### config.mk
export PLATFORM = ihp-sg13g2
export DESIGN_NAME = if_fetch_stage_flat
export DESIGN_NICKNAME = d
export VERILOG_FILES = /design/src/rtl/if_pkg.sv /design/src/rtl/if_fetch_stage_if.sv /design/src/rtl/if_pc_unit.sv /design/src/rtl/if_fetch_stage.sv /design/src/flat_wrapper.sv
export SDC_FILE = /design/constraint.sdc
export NUM_CORES = 1
export LEC_CHECK = 0
export BUFFER_PORTS_ARGS = -buffer_cell sg13g2_buf_2
export CAP_MARGIN = 15
export CORE_MARGIN = 18
export CORE_UTILIZATION = 41
export CTS_CLUSTER_SIZE = 6
export DETAILED_ROUTE_END_ITERATION = 12
export HOLD_SLACK_MARGIN = 0.06
export PLACE_DENSITY = 0.72
export SYNTH_ARGS = -nofsm -noshare
export SYNTH_HDL_FRONTEND = slang
export SYNTH_SLANG_ARGS = --single-unit
### constraint.sdc
create_clock -name clk -period 1.15 [get_ports clk]
set_input_delay 0.0575 -clock clk [delete_from_list [all_inputs] [get_ports clk]]
set_output_delay 0.0575 -clock clk [all_outputs]
set_load 0.005 [all_outputs]
### src/rtl/if_pkg.sv
// Shared types and defaults for the instruction-fetch stage.
package if_pkg;

    localparam int unsigned XLEN = 32;

    localparam logic [XLEN-1:0] RESET_PC_DEF = 32'h0000_0000;
    localparam logic [XLEN-1:0] NOP_INS_DEF  = 32'h0000_0000;

    // Fetch controller states
    typedef enum logic [1:0] {
        IDLE  = 2'd0,
        FETCH = 2'd1,
        HOLD  = 2'd2,
        KILL  = 2'd3
    } state_e;

    // Next-PC source select
    typedef enum logic [1:0] {
        PC_INC    = 2'd0,
        PC_BRANCH = 2'd1,
        PC_PEND   = 2'd2
    } pc_sel_e;

    // IF/ID pipeline register payload
    typedef struct packed {
        logic [XLEN-1:0] ins;
        logic [XLEN-1:0] pc_p1;
        logic            valid;
    } ifid_t;

    // Bubble loaded into IF/ID on flush and reset
    function automatic ifid_t ifid_bubble(input logic [XLEN-1:0] nop);
        ifid_t b;
        b.ins   = nop;
        b.pc_p1 = '0;
        b.valid = 1'b0;
        return b;
    endfunction

endpackage

### src/rtl/if_fetch_stage_if.sv
// Instruction-memory request/response bus, one request outstanding.
interface if_fetch_stage_if;
    import if_pkg::*;

    logic            imem_req;
    logic [XLEN-1:0] imem_addr;
    logic            imem_rvalid;
    logic [XLEN-1:0] imem_rdata;

    modport master (
        output imem_req,
        output imem_addr,
        input  imem_rvalid,
        input  imem_rdata
    );

    modport slave (
        input  imem_req,
        input  imem_addr,
        output imem_rvalid,
        output imem_rdata
    );

endinterface

### src/rtl/if_pc_unit.sv
// Program counter: register, +1 incrementer (wraps at 32 bits) and next-PC mux.
module if_pc_unit
    import if_pkg::*;
#(
    parameter logic [XLEN-1:0] RESET_PC = RESET_PC_DEF
) (
    input  logic            clk,
    input  logic            rst_n,
    input  logic            i_load,
    input  pc_sel_e         i_sel,
    input  logic [XLEN-1:0] i_branch,
    input  logic [XLEN-1:0] i_pend_tgt,
    output logic [XLEN-1:0] o_pc,
    output logic [XLEN-1:0] o_pc_p1_c
);

    logic [XLEN-1:0] r_pc;
    logic [XLEN-1:0] w_pc_next;

    assign o_pc      = r_pc;
    assign o_pc_p1_c = r_pc + XLEN'(1);

    // Select the next PC source
    always_comb begin
        w_pc_next = o_pc_p1_c;
        case (i_sel)
            PC_BRANCH: w_pc_next = i_branch;
            PC_PEND:   w_pc_next = i_pend_tgt;
            default:   w_pc_next = o_pc_p1_c;
        endcase
    end

    // PC register
    always_ff @(posedge clk or negedge rst_n) begin
        if (!rst_n) begin
            r_pc <= RESET_PC;
        end else if (i_load) begin
            r_pc <= w_pc_next;
        end
    end

endmodule

### src/rtl/if_fetch_stage.sv
// Instruction-fetch stage: PC ownership, single-outstanding imem fetch, IF/ID register.
// Optional feature macro: IF_DELAY_SLOT_EN (deliver the branch delay slot instead of flushing).
module if_fetch_stage
    import if_pkg::*;
#(
    parameter logic [XLEN-1:0] RESET_PC = RESET_PC_DEF,
    parameter logic [XLEN-1:0] NOP_INS  = NOP_INS_DEF
) (
    input  logic                clk,
    input  logic                rst_n,
    input  logic                ID_PCSrc,
    input  logic [XLEN-1:0]     ID_PCBranch,
    input  logic                Stall,
    if_fetch_stage_if.master    imem,
    output logic [XLEN-1:0]     IF_ID_Ins,
    output logic [XLEN-1:0]     IF_ID_PC_P1,
    output logic                IF_ID_Valid
);

    state_e          r_state;
    state_e          w_state_n;
    logic            r_req;
    logic            w_req_n;
    logic [XLEN-1:0] r_hold_buf;
    ifid_t           r_ifid;

    logic            w_redirect;
    logic            w_flush;
    logic            w_deliver;
    logic            w_from_buf;
    logic            w_buf_load;
    logic            w_pc_load;
    pc_sel_e         w_pc_sel;
    logic [XLEN-1:0] w_pc;
    logic [XLEN-1:0] w_pc_p1;
    logic [XLEN-1:0] w_pend_tgt;

`ifdef IF_DELAY_SLOT_EN
    logic            r_pend_vld;
    logic [XLEN-1:0] r_pend_tgt;
    logic            w_pend_set;
`endif

    // Stall outranks a redirect; the redirect is simply not seen that cycle
    assign w_redirect = ID_PCSrc && !Stall;

    if_pc_unit #(
        .RESET_PC (RESET_PC)
    ) u_pc (
        .clk        (clk),
        .rst_n      (rst_n),
        .i_load     (w_pc_load),
        .i_sel      (w_pc_sel),
        .i_branch   (ID_PCBranch),
        .i_pend_tgt (w_pend_tgt),
        .o_pc       (w_pc),
        .o_pc_p1_c  (w_pc_p1)
    );

    // Next-state, PC control and IF/ID control decode
    always_comb begin
        w_state_n  = r_state;
        w_req_n    = r_req;
        w_flush    = 1'b0;
        w_deliver  = 1'b0;
        w_from_buf = 1'b0;
        w_buf_load = 1'b0;
        w_pc_load  = 1'b0;
        w_pc_sel   = PC_INC;
`ifdef IF_DELAY_SLOT_EN
        w_pend_set = 1'b0;
`endif
        case (r_state)
            IDLE: begin
                w_state_n = FETCH;
                w_req_n   = 1'b1;
                if (w_redirect) begin
`ifdef IF_DELAY_SLOT_EN
                    w_pend_set = 1'b1;
`else
                    w_flush   = 1'b1;
                    w_pc_load = 1'b1;
                    w_pc_sel  = PC_BRANCH;
`endif
                end
            end
            FETCH: begin
                if (imem.imem_rvalid && Stall) begin
                    w_buf_load = 1'b1;
                    w_state_n  = HOLD;
                    w_req_n    = 1'b0;
                end else if (imem.imem_rvalid) begin
`ifdef IF_DELAY_SLOT_EN
                    w_deliver = 1'b1;
`else
                    if (w_redirect) begin
                        w_flush   = 1'b1;
                        w_pc_load = 1'b1;
                        w_pc_sel  = PC_BRANCH;
                    end else begin
                        w_deliver = 1'b1;
                    end
`endif
                end else if (w_redirect) begin
`ifdef IF_DELAY_SLOT_EN
                    w_pend_set = 1'b1;
`else
                    w_flush   = 1'b1;
                    w_pc_load = 1'b1;
                    w_pc_sel  = PC_BRANCH;
                    w_state_n = KILL;
                    w_req_n   = 1'b0;
`endif
                end
            end
            HOLD: begin
                if (!Stall) begin
                    w_state_n = FETCH;
                    w_req_n   = 1'b1;
`ifdef IF_DELAY_SLOT_EN
                    w_deliver  = 1'b1;
                    w_from_buf = 1'b1;
`else
                    if (w_redirect) begin
                        w_flush   = 1'b1;
                        w_pc_load = 1'b1;
                        w_pc_sel  = PC_BRANCH;
                    end else begin
                        w_deliver  = 1'b1;
                        w_from_buf = 1'b1;
                    end
`endif
                end
            end
            KILL: begin
                if (w_redirect) begin
                    w_flush   = 1'b1;
                    w_pc_load = 1'b1;
                    w_pc_sel  = PC_BRANCH;
                end
                if (imem.imem_rvalid) begin
                    w_state_n = FETCH;
                    w_req_n   = 1'b1;
                end
            end
            default: begin
                w_state_n = IDLE;
                w_req_n   = 1'b0;
            end
        endcase

        // A delivered instruction advances the PC (to the branch target after a delay slot)
        if (w_deliver) begin
            w_pc_load = 1'b1;
`ifdef IF_DELAY_SLOT_EN
            if (w_redirect) begin
                w_pc_sel = PC_BRANCH;
            end else if (r_pend_vld) begin
                w_pc_sel = PC_PEND;
            end else begin
                w_pc_sel = PC_INC;
            end
`else
            w_pc_sel = PC_INC;
`endif
        end
    end

    // State, request, hold buffer and IF/ID registers
    always_ff @(posedge clk or negedge rst_n) begin
        if (!rst_n) begin
            r_state    <= IDLE;
            r_req      <= 1'b0;
            r_hold_buf <= '0;
            r_ifid     <= ifid_bubble(NOP_INS);
        end else begin
            r_state <= w_state_n;
            r_req   <= w_req_n;
            if (w_buf_load) begin
                r_hold_buf <= imem.imem_rdata;
            end
            if (w_flush) begin
                r_ifid <= ifid_bubble(NOP_INS);
            end else if (w_deliver) begin
                r_ifid.ins   <= w_from_buf ? r_hold_buf : imem.imem_rdata;
                r_ifid.pc_p1 <= w_pc_p1;
                r_ifid.valid <= 1'b1;
            end
        end
    end

`ifdef IF_DELAY_SLOT_EN
    // Branch target parked until the delay-slot instruction has been delivered
    always_ff @(posedge clk or negedge rst_n) begin
        if (!rst_n) begin
            r_pend_vld <= 1'b0;
            r_pend_tgt <= '0;
        end else if (w_pend_set) begin
            r_pend_vld <= 1'b1;
            r_pend_tgt <= ID_PCBranch;
        end else if (w_deliver) begin
            r_pend_vld <= 1'b0;
        end
    end

    assign w_pend_tgt = r_pend_tgt;
`else
    assign w_pend_tgt = '0;
`endif

    assign imem.imem_req  = r_req;
    assign imem.imem_addr = w_pc;
    assign IF_ID_Ins      = r_ifid.ins;
    assign IF_ID_PC_P1    = r_ifid.pc_p1;
    assign IF_ID_Valid    = r_ifid.valid;

endmodule
### src/flat_wrapper.sv
// flat-port wrapper written by rule: the top's interface ports become plain ports
module if_fetch_stage_flat import if_pkg::*;
#(
    parameter logic [XLEN-1:0] RESET_PC = RESET_PC_DEF,
    parameter logic [XLEN-1:0] NOP_INS  = NOP_INS_DEF
)
  (clk, rst_n, ID_PCSrc, ID_PCBranch, Stall, IF_ID_Ins, IF_ID_PC_P1, IF_ID_Valid, imem_imem_req, imem_imem_addr, imem_imem_rvalid, imem_imem_rdata);
  if_fetch_stage_if imem_i ();
  input  logic clk;
  input  logic rst_n;
  input  logic ID_PCSrc;
  input  logic [XLEN-1:0] ID_PCBranch;
  input  logic Stall;
  output logic [XLEN-1:0] IF_ID_Ins;
  output logic [XLEN-1:0] IF_ID_PC_P1;
  output logic IF_ID_Valid;
  output wire logic [$bits(imem_i.imem_req)-1:0] imem_imem_req;
  output wire logic [$bits(imem_i.imem_addr)-1:0] imem_imem_addr;
  input wire logic [$bits(imem_i.imem_rvalid)-1:0] imem_imem_rvalid;
  input wire logic [$bits(imem_i.imem_rdata)-1:0] imem_imem_rdata;
  assign imem_imem_req = imem_i.imem_req;
  assign imem_imem_addr = imem_i.imem_addr;
  assign imem_i.imem_rvalid = imem_imem_rvalid;
  assign imem_i.imem_rdata = imem_imem_rdata;
  if_fetch_stage #(.RESET_PC(RESET_PC), .NOP_INS(NOP_INS)) u_core (.clk(clk), .rst_n(rst_n), .ID_PCSrc(ID_PCSrc), .ID_PCBranch(ID_PCBranch), .Stall(Stall), .imem(imem_i), .IF_ID_Ins(IF_ID_Ins), .IF_ID_PC_P1(IF_ID_PC_P1), .IF_ID_Valid(IF_ID_Valid));
endmodule
### ihp-sg13g2_excerpts/config.mk
# Excerpt of ihp-sg13g2/config.mk
# A value set with ?= is a default, which the design's own settings replace.
export DONT_USE_CELLS += \
sg13g2_lgcp_1 \
sg13g2_sighold \
sg13g2_slgcp_1 \
sg13g2_dfrbp_2
export IO_PLACER_V ?= Metal2
export IO_PLACER_H ?= Metal3
export MIN_ROUTING_LAYER    ?= Metal2
export MAX_ROUTING_LAYER    ?= Metal5
### ihp-sg13g2_excerpts/tech.lef
# Excerpt of ihp-sg13g2/lef/sg13g2_tech.lef
LAYER Metal2
  TYPE ROUTING ;
  DIRECTION VERTICAL ;
  PITCH 0.48 ;
  WIDTH 0.20 ;
END Metal2
LAYER Metal3
  TYPE ROUTING ;
  DIRECTION HORIZONTAL ;
  PITCH 0.42 ;
  WIDTH 0.20 ;
END Metal3
LAYER Metal4
  TYPE ROUTING ;
  DIRECTION VERTICAL ;
  PITCH 0.48 ;
  WIDTH 0.20 ;
END Metal4
LAYER Metal5
  TYPE ROUTING ;
  DIRECTION HORIZONTAL ;
  PITCH 0.42 ;
  WIDTH 0.20 ;
END Metal5
# Excerpt of ihp-sg13g2/lef/sg13g2_stdcell.lef
SITE CoreSite
  CLASS CORE ;
  SIZE 0.48 BY 3.78 ;
END CoreSite
### ihp-sg13g2_excerpts/setRC.tcl
# Excerpt of ihp-sg13g2/setRC.tcl
# kohm/um and pF/um, for estimates until the routed wires are extracted.
set_layer_rc -layer Metal2 -resistance 2.53519E-03 -capacitance 1.69121E-04
set_layer_rc -layer Metal3 -resistance 1.54329E-03 -capacitance 1.82832E-04
set_layer_rc -layer Metal4 -resistance 6.31424E-04 -capacitance 1.66454E-04
set_layer_rc -layer Metal5 -resistance 6.84051E-04 -capacitance 8.57431E-05
set_wire_rc -signal -resistance 2.07259E-03 -capacitance 1.73072E-04
set_wire_rc -clock -resistance 2.48603E-03 -capacitance 1.44812E-04
### ihp-sg13g2_excerpts/cells.lib
/* Parts of the Liberty data used for synthesis and timing (excerpt, values as in the source).
   Cells: for some kinds of gate, the type with the most instances after synthesis of run 1. It also
   covers part of the worst setup path after synthesis of run 1. Delay tables are given for some
   arcs of that path. Other cells, attributes and tables are omitted. */
/* ihp-sg13g2/lib/sg13g2_stdcell_typ_1p20V_25C.lib */
library (sg13g2_stdcell_typ_1p20V_25C) {
  delay_model : table_lookup;
  capacitive_load_unit (1,pf);
  leakage_power_unit : "1pW";
  time_unit : "1ns";
  voltage_unit : "1V";
  nom_temperature : 25;
  nom_voltage : 1.2;
  operating_conditions (sg13g2_stdcell_typ_1p20V_25C) {
    process : 1;
    temperature : 25;
    voltage : 1.2;
  }
  lu_table_template (TIMING_DELAY_7x7ds1) {
    variable_1 : input_net_transition;
    variable_2 : total_output_net_capacitance;
  }
  cell (sg13g2_a22oi_1) {
    area : 10.8486;
    cell_leakage_power : 138.865;
    pin (Y) {
      direction : "output";
      function : "!((A1*A2)+(B1*B2))";
    }
    pin (A1) {
      direction : "input";
      capacitance : 0.00310361;
      rise_capacitance : 0.00308057;
      fall_capacitance : 0.00312665;
    }
    pin (A2) {
      direction : "input";
      capacitance : 0.00309569;
      rise_capacitance : 0.00314706;
      fall_capacitance : 0.00304433;
    }
    pin (B1) {
      direction : "input";
      capacitance : 0.00303787;
      rise_capacitance : 0.00317505;
      fall_capacitance : 0.0029007;
    }
    pin (B2) {
      direction : "input";
      capacitance : 0.00301539;
      rise_capacitance : 0.00307879;
      fall_capacitance : 0.002952;
    }
  }
  cell (sg13g2_buf_1) {
    area : 7.2576;
    cell_leakage_power : 110.317;
    pin (X) {
      direction : "output";
      function : "A";
    }
    pin (A) {
      direction : "input";
      capacitance : 0.00226339;
      rise_capacitance : 0.00229273;
      fall_capacitance : 0.00223405;
    }
  }
  cell (sg13g2_buf_4) {
    area : 14.5152;
    pin (X) {
      direction : "output";
      function : "A";
      timing () {
        related_pin : "A";
        timing_sense : positive_unate;
        timing_type : combinational;
        cell_fall (TIMING_DELAY_7x7ds1) {
          index_1 ("0.0186, 0.0966, 0.174, 0.3294, 0.6408, 1.263, 2.5074");
          index_2 ("0.001, 0.0936, 0.156, 0.2592, 0.432, 0.72, 1.2");
          values ( \
            "0.0624446, 0.126646, 0.162059, 0.219971, 0.3164, 0.47678, 0.744084", \
            "0.0998451, 0.165055, 0.200625, 0.258456, 0.354944, 0.515315, 0.782426", \
            "0.124525, 0.191821, 0.227359, 0.285247, 0.381483, 0.541902, 0.809068", \
            "0.159644, 0.231784, 0.267445, 0.325087, 0.421314, 0.581694, 0.848629", \
            "0.206049, 0.287523, 0.324136, 0.381138, 0.476863, 0.636349, 0.903047", \
            "0.260422, 0.356317, 0.393672, 0.451581, 0.546171, 0.704788, 0.970741", \
            "0.316414, 0.433542, 0.476436, 0.536923, 0.632485, 0.792146, 1.05667" \
          );
        }
      }
    }
    pin (A) {
      direction : "input";
      capacitance : 0.00370215;
      rise_capacitance : 0.0038592;
      fall_capacitance : 0.00354511;
    }
  }
  cell (sg13g2_dfrbpq_1) {
    area : 48.9888;
    cell_leakage_power : 510.516;
    pin (Q) {
      direction : "output";
      function : "IQ";
    }
    pin (CLK) {
      direction : "input";
      capacitance : 0.00276968;
      rise_capacitance : 0.00296935;
      fall_capacitance : 0.00253673;
    }
    pin (D) {
      direction : "input";
      capacitance : 0.00141962;
      rise_capacitance : 0.00140953;
      fall_capacitance : 0.00142972;
    }
    pin (RESET_B) {
      direction : "input";
      capacitance : 0.00508666;
      rise_capacitance : 0.00509659;
      fall_capacitance : 0.00507838;
    }
    ff (IQ,IQN) {
      clear : "RESET_B'";
      clocked_on : "CLK";
      next_state : "D";
    }
  }
  cell (sg13g2_nand2_1) {
    area : 7.2576;
    cell_leakage_power : 81.2456;
    pin (Y) {
      direction : "output";
      function : "!(A*B)";
      timing () {
        related_pin : "B";
        timing_sense : negative_unate;
        timing_type : combinational;
        cell_fall (TIMING_DELAY_7x7ds1) {
          index_1 ("0.0186, 0.0966, 0.174, 0.3294, 0.6408, 1.263, 2.5074");
          index_2 ("0.001, 0.0234, 0.039, 0.0648, 0.108, 0.18, 0.3");
          values ( \
            "0.0350609, 0.128175, 0.191859, 0.297118, 0.473446, 0.766725, 1.25585", \
            "0.0596944, 0.16506, 0.229528, 0.335047, 0.5114, 0.805367, 1.2942", \
            "0.0739712, 0.196359, 0.264002, 0.370969, 0.547623, 0.84148, 1.33094", \
            "0.0923331, 0.247586, 0.323694, 0.43819, 0.618674, 0.913244, 1.40263", \
            "0.116725, 0.327295, 0.421046, 0.55329, 0.750662, 1.05624, 1.54838", \
            "0.151386, 0.445147, 0.56843, 0.735453, 0.970356, 1.31214, 1.83084", \
            "0.202186, 0.606791, 0.781096, 1.00635, 1.30755, 1.72415, 2.31785" \
          );
        }
      }
    }
    pin (A) {
      direction : "input";
      capacitance : 0.00288593;
      rise_capacitance : 0.00292764;
      fall_capacitance : 0.00284422;
    }
    pin (B) {
      direction : "input";
      capacitance : 0.00297812;
      rise_capacitance : 0.00309603;
      fall_capacitance : 0.0028602;
    }
  }
  cell (sg13g2_o21ai_1) {
    area : 9.072;
    cell_leakage_power : 126.64;
    pin (Y) {
      direction : "output";
      function : "!((A1+A2)*B1)";
    }
    pin (A1) {
      direction : "input";
      capacitance : 0.00337155;
      rise_capacitance : 0.00346418;
      fall_capacitance : 0.00327892;
    }
    pin (A2) {
      direction : "input";
      capacitance : 0.0033406;
      rise_capacitance : 0.00352754;
      fall_capacitance : 0.00315366;
    }
    pin (B1) {
      direction : "input";
      capacitance : 0.00320963;
      rise_capacitance : 0.00329962;
      fall_capacitance : 0.00311964;
    }
  }
}
# Word level (Yosys, flattened, before mapping)
# Cells that the tools add are included.
classes:
  n_eq_ne: 9
  mux: 34
  n_addsub: 1
  reduce_logical: 7
op_table:
  columns: ["operator", "n"]
  rows:
  - ["$mux W65", 2]
  - ["$pmux W32 S2", 1]
  - ["$add A32 B1 Y32 const B", 1]
  - ["$mux W32", 1]
  - ["$mux W1", 18]
  - ["$mux W2", 7]
  - ["$pmux W2 S4", 1]
  - ["$eq A2 B2 Y1 const B", 3]
  - ["$pmux W2 S3", 1]
  - ["$eq A2 B1 Y1 const B", 2]
  - ["$ne A2 B2 Y1 const B", 2]
  - ["$pmux W1 S4", 1]
  - ["$reduce_and A4 Y1", 1]
  - ["$ne A3 B1 Y1 const B", 1]
  - ["$ne A3 B2 Y1 const B", 1]
  - ["$pmux W1 S3", 1]
  - ["$logic_and A1 B1 Y1", 2]
  - ["$logic_not A2 Y1", 1]
  - ["$pmux W1 S2", 1]
  - ["$reduce_bool A2 Y1", 1]
  - ["$reduce_or A2 Y1", 1]
  - ["$logic_not A1 Y1", 1]
word_totals:
  word_cells: 58
  reg_bits: 132
  inputBits: 69

# Longest topological paths before layout
# Gate-level depths: netlist of run 1.
logic_depth:
  depth_word: 9
  mapped_depth: 9
  ltp_nobuf: 5

# Cells and area by module
# A second synthesis of run 1 with hierarchy kept.
hier_totals:
  cells_unflattened: 724
  area_unflattened_um2: 12444.6
modules_own_cells:
  columns: ["module", "cells_each", "n_inst", "area_per_inst_um2"]
  rows:
  - ["if_fetch_stage", 367, 1, 7579.3]
  - ["if_pc_unit", 357, 1, 4865.2]

# Worst setup path before layout of run 1
# OpenSTA, ideal clock, no wires.
synth_path:
  kind: "register -> register"
  start: "register u_core.u_pc.r_pc[0] (netlist: u_core.u_pc.o_pc[0])"
  end: "register u_core.u_pc.r_pc[25] (netlist: u_core.u_pc.o_pc[25])"
  period_less_slack_ns: 1.281
  arrival_time_ns: 1.142
  stages_incl_launch_ff: 10
  setup_slack_ns: -0.131
  n_path_buf: 4
  setup_time_ns: 0.138
  required_time_ns: 1.012
  path_cell_list: "dfrbpq_1 > buf_8 > and4_1 > buf_8 > nand3_1 > buf_4 > buf_8 > nor4_2 > nand2_1 > a221oi_1"
synth_via:
  elab_chain_cells: 2
synth_lines:
  columns: ["element", "line", "text"]
  rows:
  - ["start, declared", "if_pc_unit.sv:17", "logic [XLEN-1:0] r_pc;"]
  - ["start signal, assigned", "if_pc_unit.sv:38", "r_pc <= w_pc_next;"]
  - ["$add A32 B1 Y32", "if_pc_unit.sv:21", "assign o_pc_p1_c = r_pc + XLEN'(1);"]
  - ["$pmux W32 S2", "if_pc_unit.sv:26", "case (i_sel)"]
# No other way between the ends.
# A chain may end at the register's enable or synchronous reset.

# Final worst setup path of run 1
layout_path:
  start: "register u_core.u_pc.r_pc[0] (netlist: u_core.u_pc.o_pc[0])"
  end: "register u_core.u_pc.r_pc[12] (netlist: u_core.u_pc.o_pc[12])"
# Same word-level chain as after synthesis.

# The excerpt's cells in the synthesized netlist of run 1
synth_cell_usage:
  columns: ["cell", "n", "area_um2"]
  rows:
  - ["dfrbpq_1", 132, 6466.5]
  - ["o21ai_1", 92, 834.6]
  - ["nand2_1", 79, 573.4]
  - ["a22oi_1", 55, 596.7]
  - ["buf_1", 37, 268.5]
  - ["buf_4", 1, 14.5]
  - ["types not in the excerpt (27)", 271, 3182.5]
  - ["all cells", 667, 11936.7]

# Worst setup path after synthesis of run 1, arc by arc
# OpenSTA, ideal clock, no wires.
synth_launch:
  kind: "register -> register"
  launch_clk_at_ns: 0.0000
synth_path_arcs:
  columns: ["cell", "arc", "edge_in_out", "input_transition_ns", "output_load_pF", "arc_delay_ns"]
  rows:
  - ["dfrbpq_1", "CLK -> Q", "rise -> rise", 0.0000, 0.0137, 0.1843]
  - ["buf_8", "A -> X", "rise -> rise", 0.0659, 0.0289, 0.0898]
  - ["and4_1", "B -> X", "rise -> rise", 0.0299, 0.0087, 0.1605]
  - ["buf_8", "A -> X", "rise -> rise", 0.0614, 0.0205, 0.0844]
  - ["nand3_1", "B -> Y", "rise -> fall", 0.0257, 0.0036, 0.0712]
  - ["buf_4", "A -> X", "fall -> fall", 0.0676, 0.0374, 0.1114]
  - ["buf_8", "A -> X", "fall -> fall", 0.0441, 0.0430, 0.0901]
  - ["nor4_2", "B -> Y", "fall -> rise", 0.0323, 0.0082, 0.1541]
  - ["nand2_1", "B -> Y", "rise -> fall", 0.1346, 0.0030, 0.0766]
  - ["a221oi_1", "B2 -> Y", "fall -> rise", 0.0431, 0.0014, 0.1201]
synth_path_end:
  arrival_time_ns: 1.1425
  required_time_ns: 1.0119
  setup_slack_ns: -0.1306

==> impl_results.md, run 1 <==
* Pleak at 825 nW
* Status: finished, violations left
* Via Count at around 6700
* Top-Level Pins at between 150 and 200
* RSZ-0062 raised after global routing: true
* Synthesis-stage register bit count at approximately 130
* Sequential share of the synthesized area at 54.2%
* Fin Setup TNS at -2.93 ns
* Tap Count at 0
* I/O Buffers at around 170
* # H-tree levels at 5
* DR iter-0 viols at 359
* Synth Warn # at 1
* CTS sink count at around 130
* Global route overflow at 0
* Clk Latency, worst-skew pair at ~0.38 ns
* Num CTS Buffers at slightly below 50
* Pins Over Slew Limit at 0
* Worst reg2reg path depth at 7
* Largest family of logic cells by synthesized area: simple AND/OR/NAND/NOR gates
* Die W at about 210 um
* Final Hold Fails at 0
* CP startpoint kind: flip-flop
* Max-fanout violation count at 1
* Post-synthesis cell area at between 10000 and 15000 um2
* Clock root cell: buf_8
* FP Rows at 44
* Final antenna-violating net count at 0
* Share of layout cells above drive strength 1 at a little under a third
* Relative max-transition margin at 90.0%
* Failing checks: fanout limit, setup timing
* Residual DRC at 0
* Multi-input combinational cell area at 4890 um2
* Die Height at 207 um
* Crit-path max FO at 5
* Power, Total at between 0.015 and 0.02 W
* Simple-gate share of the synthesized area at between 10% and 20%
* GRT Resource Usage Total at under 10%
* CORE AREA at between 20000 and 30000 um2
* Synth-to-layout area growth at 50.3%
* Pwr Density at 949 nW/um2
* Worst Setup End Kind: flip-flop
* Pre-antenna DRT Iters at 4
* Detailed Route WL at around 32 mm
* CP Data Arrival Time at between 1.5 and 2 ns
* Die area at between 40000 and 50000 um2
* Final period util at 114%
* Post-synthesis cell count at 667
* Hold path cells at 3
* CP required at around 1.4 ns
* Max-Cap Viols at 0
* Hold Path Sink: u_core.r_hold_buf[11]
* Crit path time final at about 1.3 ns
* Worst r2r dst: u_core.u_pc.o_pc[12]
* Final HPWL from detailed placement at 22.9 mm
* Worst flop-to-flop path startpoint: u_core.u_pc.o_pc[0]
* Reg-to-reg setup timing slack at -0.16 ns
* Final setup fails at 50
* Wire per inst at 29.4 um
* Syn_area_per_cell at around 18 um2
* Vias in the first global route at ~6800
* Skew final at about 0.023 ns
* Initial core utilization at 42.1%
* Post-synth top flop: dfrbpq_1
* Library cells used by synthesis at 33
* Global-route wire length before repair at 48.0 mm
* Final core occ at 63.3%
* Net Count, Synth at about 740
* Ant diodes at 0
* TritonCTS clock tree: done
* Clock Pin Slew Worst Setup and Hold Paths at roughly 0.02 ns
* Compound-Gate Fraction of Synth Area at between 10 and 15%
* Layout fillers at about 1300
* Mux cell area share after synthesis at 5.32%
* Register area at about 6500 um2
* Peak Freq at around 760 MHz
* GP Congestion at 0.529
* Worst Tran Pin Value at approximately 0.25 ns
* Hold path start: imem_imem_rdata[11]
* Worst VDD drop at ~0.015 V
* Hold Crit Class: input pin to flip-flop
* Initial antenna violation count at 0
* Critical path type: flip-flop to flip-flop
* Clock Path Buffers at 3
* Setup ws final at -0.164 ns
* Maximum number of pins on one net before global-route repair at 17
* Final net count at around 1200
* DR vias/cell at around 6.0
* Xor and xnor fraction of the mapped netlist area at under 10%
flip-flops by register name (all words and copies together) (netlist names):
name,flops
u_core.IF_ID_Ins,32
u_core.IF_ID_PC_P1,32
u_core.r_hold_buf,32
u_core.u_pc.o_pc,32
u_core.r_state,2
u_core.IF_ID_Valid,1
u_core.imem.imem_req,1
synthesized netlist by cell type (6+ instances only):
cell type | count | area [um2]
dfrbpq_1 | 132 | 6470
o21ai_1 | 92 | 835
nand2_1 | 79 | 573
a22oi_1 | 55 | 597
buf_1 | 37 | 269
mux2_1 | 35 | 635
nand3_1 | 32 | 290
inv_1 | 23 | 125
nor2_1 | 23 | 167
xnor2_1 | 21 | 305
buf_2 | 20 | 181
nand4_1 | 12 | 131
nor3_1 | 11 | 99.8
nor4_2 | 11 | 240
a21oi_1 | 10 | 90.7
a221oi_1 | 9 | 131
nand2b_1 | 9 | 81.6
a21o_1 | 7 | 88.9
and2_1 | 7 | 63.5
or3_1 | 7 | 88.9
or2_1 | 6 | 54.4
per-layer routing:
| metal | routed length, um | part of all wire [%] | global-route usage [%] | vias up |
|---|---|---|---|---|
| Metal5 | 0 | 0 | 0 | - |
| Metal2 | 17500 | 54 | 25.0 | 3144 |
| Metal4 | 919 | 2.8 | 0.323 | 0 |
| Metal1 | - | - | - | 3364 |
| Metal3 | 14000 | 43 | 15.4 | 158 |
power breakdown:
part           internal [W]  switching, W  total, W
logic               0.00162       0.00154   0.00316
clock network       0.00414       0.00177   0.00591
registers           0.00758      0.000383   0.00796
total                0.0133       0.00370    0.0170
cell type report:
type,count,area share [%]
Sequential cell,132,36.1
Multi-Input combinational cell,449,27.3
Clock inverter,4,0.121
Timing Repair Buffer,445,27.4
Clock buffer,50,8.42
Inverter,23,0.698
cells in the final DEF, fill, tap and decap left out, drive strengths merged:
master / synthesis / routed
a21o: 7 / 7
a21oi: 10 / 10
a221oi: 9 / 9
a22oi: 55 / 55
and2: 7 / 7
and3: 5 / 5
and4: 3 / 3
buf: 63 / 427
dfrbpq: 132 / 132
dlygate4sd3: 0 / 68
inv: 23 / 27
mux2: 35 / 35
nand2: 81 / 81
nand2b: 9 / 9
nand3: 32 / 32
nand3b: 1 / 1
nand4: 12 / 12
nor2: 24 / 24
nor2b: 2 / 2
nor3: 12 / 12
nor4: 14 / 14
o21ai: 92 / 92
or2: 6 / 6
or3: 7 / 7
or4: 2 / 2
xnor2: 21 / 21
xor2: 3 / 3
timing repair:
| item | 4_1_cts | 5_1_grt |
|---|---|---|
| hold buffers | 68 | 0 |
| cloned | 0 | 0 |
| setup buffers | 12 | 18 |
| setup endpoints to repair | 71 | 118 |
| pin swaps | 23 | 38 |
| resized for setup | 16 | 61 |
| endpoints found under the hold margin | 106 | 0 |
worst max path at each step:
stage	from	endpoint	depth (start not counted)
6_report	u_core.u_pc.o_pc[0]	u_core.u_pc.o_pc[12]	7
2_1_floorplan	u_core.u_pc.o_pc[0]	u_core.u_pc.o_pc[23]	9
3_5_place_dp	u_core.r_state[0]	u_core.IF_ID_PC_P1[30]	9
3_3_place_gp	u_core.u_pc.o_pc[3]	u_core.u_pc.o_pc[12]	6
5_1_grt	u_core.u_pc.o_pc[0]	u_core.u_pc.o_pc[12]	7
4_1_cts	u_core.u_pc.o_pc[3]	u_core.IF_ID_PC_P1[18]	8
per-stage QoR:
stage	std cells	hold slack [ns]	instance area, um2	setup slack, ns
after floorplan	667	0.155	12000	-0.0922
after global placement	955	0.256	14700	-0.0617
after detailed placement	956	0.260	14700	-0.267
after CTS	1090	0.225	17500	-0.0975
after global routing	1103	0.197	17900	-0.238
final	1103	0.237	17900	-0.164
critical path: stages (launching register included):
cell and delay (ns):
dfrbpq_2 0.19, and4_1 0.18, buf_1 0.10, buf_8 0.08, nand4_1 0.20, or2_1 0.20
or3_1 0.16, nand3_1 0.06
logic make-up after synthesis:
group                     after synthesis
buffers and inverters                  86
muxes                                  35
and+or+nand+nor                       217
DFF                                   132
xor gates and xnor gates               24
AOI/OAI and AO/OA                     173
Power figures use the tool's default switching activity.
==> run 2: changes to the inputs <==
GPL_TIMING_DRIVEN = 0   (was not set)
PLACE_DENSITY = 0.71   (was 0.72)
==> impl_results.md, run 2 (same netlist as run 1, synthesis figures left out) <==
* Maximum number of pins on one net before global-route repair at 17 (unchanged)
* Peak Freq at 678 MHz (-11%)
* Power, Total at 0.0178 W (+4.2%)
* Tap Count at 0 (unchanged)
* Via Count at 7297 (+9.5%)
* FP Rows at 44 (unchanged)
* Setup WS pre-CTS at -0.768 ns (-0.501 ns)
* CP startpoint kind: flip-flop
* Critical path type: flip-flop to flip-flop
* Fin Setup TNS at -14.23 ns (-11.30 ns)
* GRT Resource Usage Total at 11.1% (+1.1 points)
* RSZ-0062 raised after global routing: true
* Crit-path cells: buf_8 > buf_1 > buf_8 > nand4_1 > buf_2 > buf_2 > buf_1 > nor4_2 > buf_2 > nand4_1 > o21ai_1 > a22oi_1
* CORE AREA at 28300 um2 (unchanged)
* Final HPWL from detailed placement at 24.7 mm (+7.8%)
* DR iter-0 viols at 597 (+66%)
* Die Height at 207 um (unchanged)
* Clock Path Buffers at 3 (unchanged)
* Share of layout cells above drive strength 1 at 37.4% (+5.9 points)
* Die area at 42700 um2 (unchanged)
* CP required at 1.40 ns (about the same)
* # H-tree levels at 5 (unchanged)
* Crit. path cell count at 12 (+5)
* Final period util at 128% (+14 points)
* Worst r2r dst: u_core.u_pc.o_pc[14]
* Vias in the first global route at 7126 (+4.4%)
* Die W at 207 um (unchanged)
* Initial core utilization at 42.1% (unchanged)
* Reg-to-reg setup timing slack at -0.32 ns (-0.16 ns)
* Max-fanout violation count at 1 (unchanged)
* Worst Setup End Kind: flip-flop
* Global route overflow at 0 (unchanged)
* Hold Crit Class: input pin to flip-flop
* Final net count at 1223 (+4.6%)
* Routed wl Metal3 at 15.7 mm (+12%)
* Dpl cell area at 14000 um2 (-4.7%)
* Crit-path max FO at 4 (-1)
* Clock Pin Slew Worst Setup and Hold Paths at 0.02 ns (about the same)
* Top-Level Pins at 167 (unchanged)
* Max-Cap Viols at 0 (unchanged)
* WL Metal4 at 2.47 mm (+170%)
* Metal2 WL at 19.2 mm (+9.4%)
* CTS sink count at 132 (unchanged)
* Ant diodes at 0 (unchanged)
* Clk Latency, worst-skew pair at 0.37 ns (about the same)
* Status: finished, violations left
* GP Congestion at 0.529 (about the same)
* Residual DRC at 0 (unchanged)
* Final antenna-violating net count at 0 (unchanged)
* CP Buf/Inv Count at 7 (+5)
* Worst Tran Pin Value at 0.277 ns (+0.0261 ns)
* Num CTS Buffers at 49 (unchanged)
* Relative max-transition margin at 89.0% (-1.0 points)
* Crit path time final at 1.47 ns (+0.160 ns)
* Slowest stage delay, CP at 0.19 ns (about the same)
* Most used cell, CP: buf_2
* Worst flop-to-flop path startpoint: u_core.u_pc.o_pc[0]
* Pins Over Slew Limit at 0 (unchanged)
* Clock root cell: buf_8
* Pre-antenna DRT Iters at 5 (+1)
* Commonest non-fill, non-tap cells in the layout: 217 x buf_2, 137 x buf_1, 112 x dfrbpq_1
* Most common library cell in the layout ignoring fill and taps: buf_2
* Final Hold Fails at 0 (unchanged)
* Slowest-stage cell, CP: dfrbpq_2
* Synth-to-layout area growth at 65.3%
* Pleak at 762 nW (-7.6%)
* Failing checks: fanout limit, setup timing
* Skew final at 0.0122 ns (-0.0111 ns)
* I/O Buffers at 165 (-0.60%)
* Wire per inst at 32.2 um (+9.7%)
* CP Data Arrival Time at 1.72 ns (+0.17 ns)
* Initial antenna violation count at 0 (unchanged)
* Pwr Density at 899 nW/um2 (-5.2%)
* Worst VDD drop at 0.0102 V (-31%)
* DR vias/cell at 6.30 (+4.2%)
* Post-route cell area at 19700 um2 (+10%)
* Top Family by Delay on Critical Path: buffers and inverters
* Setup ws final at -0.324 ns (-0.160 ns)
* Detailed Route WL at 37.4 mm (+15%)
* Global-route wire length before repair at 53.0 mm (+10%)
* TritonCTS clock tree: done
* Final core occ at 69.6% (+6.3 points)
* Critical Path Source: u_core.u_pc.o_pc[0]
* Final setup fails at 92 (+84%)
* Worst Setup EP: u_core.u_pc.o_pc[14]
* Worst reg2reg path depth at 12 (+5)
==> run 2: changes by cell type in the layout (fill, tap and decap cells not counted), sizes merged <==
cell	change
buf	+54
dlygate4sd2	+1
dlygate4sd3	+1
==> run 2: power breakdown <==
part | total (W) | internal, W | switching (W)
clock | 0.00595 | 0.00416 | 0.00179
combinational | 0.00372 | 0.00206 | 0.00166
sequential | 0.00809 | 0.00761 | 0.000478
==> run 2: metrics by stage <==
stage                     hold slack [ns]  instances
after floorplan                     0.155        667
after global placement              0.243        832
after detailed placement            0.247        896
after CTS                          0.0649       1111
after global routing                0.179       1159
final                               0.169       1159
==> run 2: worst min-delay path by stage <==
| stage | cells past startpoint | from | endpoint | slack, ns |
|---|---|---|---|---|
| floorplan | 0 | rst_n | u_core.IF_ID_Ins[0] | 0.15 |
| global placement | 3 | ID_PCBranch[19] | u_core.u_pc.o_pc[19] | 0.24 |
| detailed placement | 3 | ID_PCBranch[0] | u_core.u_pc.o_pc[0] | 0.25 |
| CTS | 2 | rst_n | u_core.u_pc.o_pc[10] | 0.06 |
| global route | 4 | Stall | u_core.u_pc.o_pc[0] | 0.18 |
| finish | 4 | Stall | u_core.u_pc.o_pc[0] | 0.17 |
==> run 2: metal layers <==
metal,global-route usage (%),share of wire (%)
Metal2,27.7,51
Metal3,17.0,42
Metal4,0.906,6.6
Metal5,0,0.024
==> run 2: area by class of cell <==
type / instances / area, um2
clock buffers: 52 / 1530
inverters: 23 / 127
clock inverters: 4 / 21.8
plain buffers: 52 / 931
fillers: 1210 / 8600
repair buffers: 447 / 5640
flip-flops and latches: 132 / 6500
multi-input cells: 449 / 5000
==> run 2: worst reg2reg max path, stage delays in order (launching register included) <==
cell	delay [ns]
dfrbpq_2	0.19
buf_8	0.07
buf_1	0.08
buf_8	0.07
nand4_1	0.09
buf_2	0.11
buf_2	0.09
buf_1	0.08
nor4_2	0.18
buf_2	0.13
nand4_1	0.10
o21ai_1	0.07
a22oi_1	0.09
==> run 2: what timing repair did <==
item,4_1_cts,5_1_grt
hold endpoints to repair,100,2
setup buffers,98,65
hold buffers,69,1
pin swaps,65,68
gates resized for setup,211,92
endpoints found under the setup margin,127,113
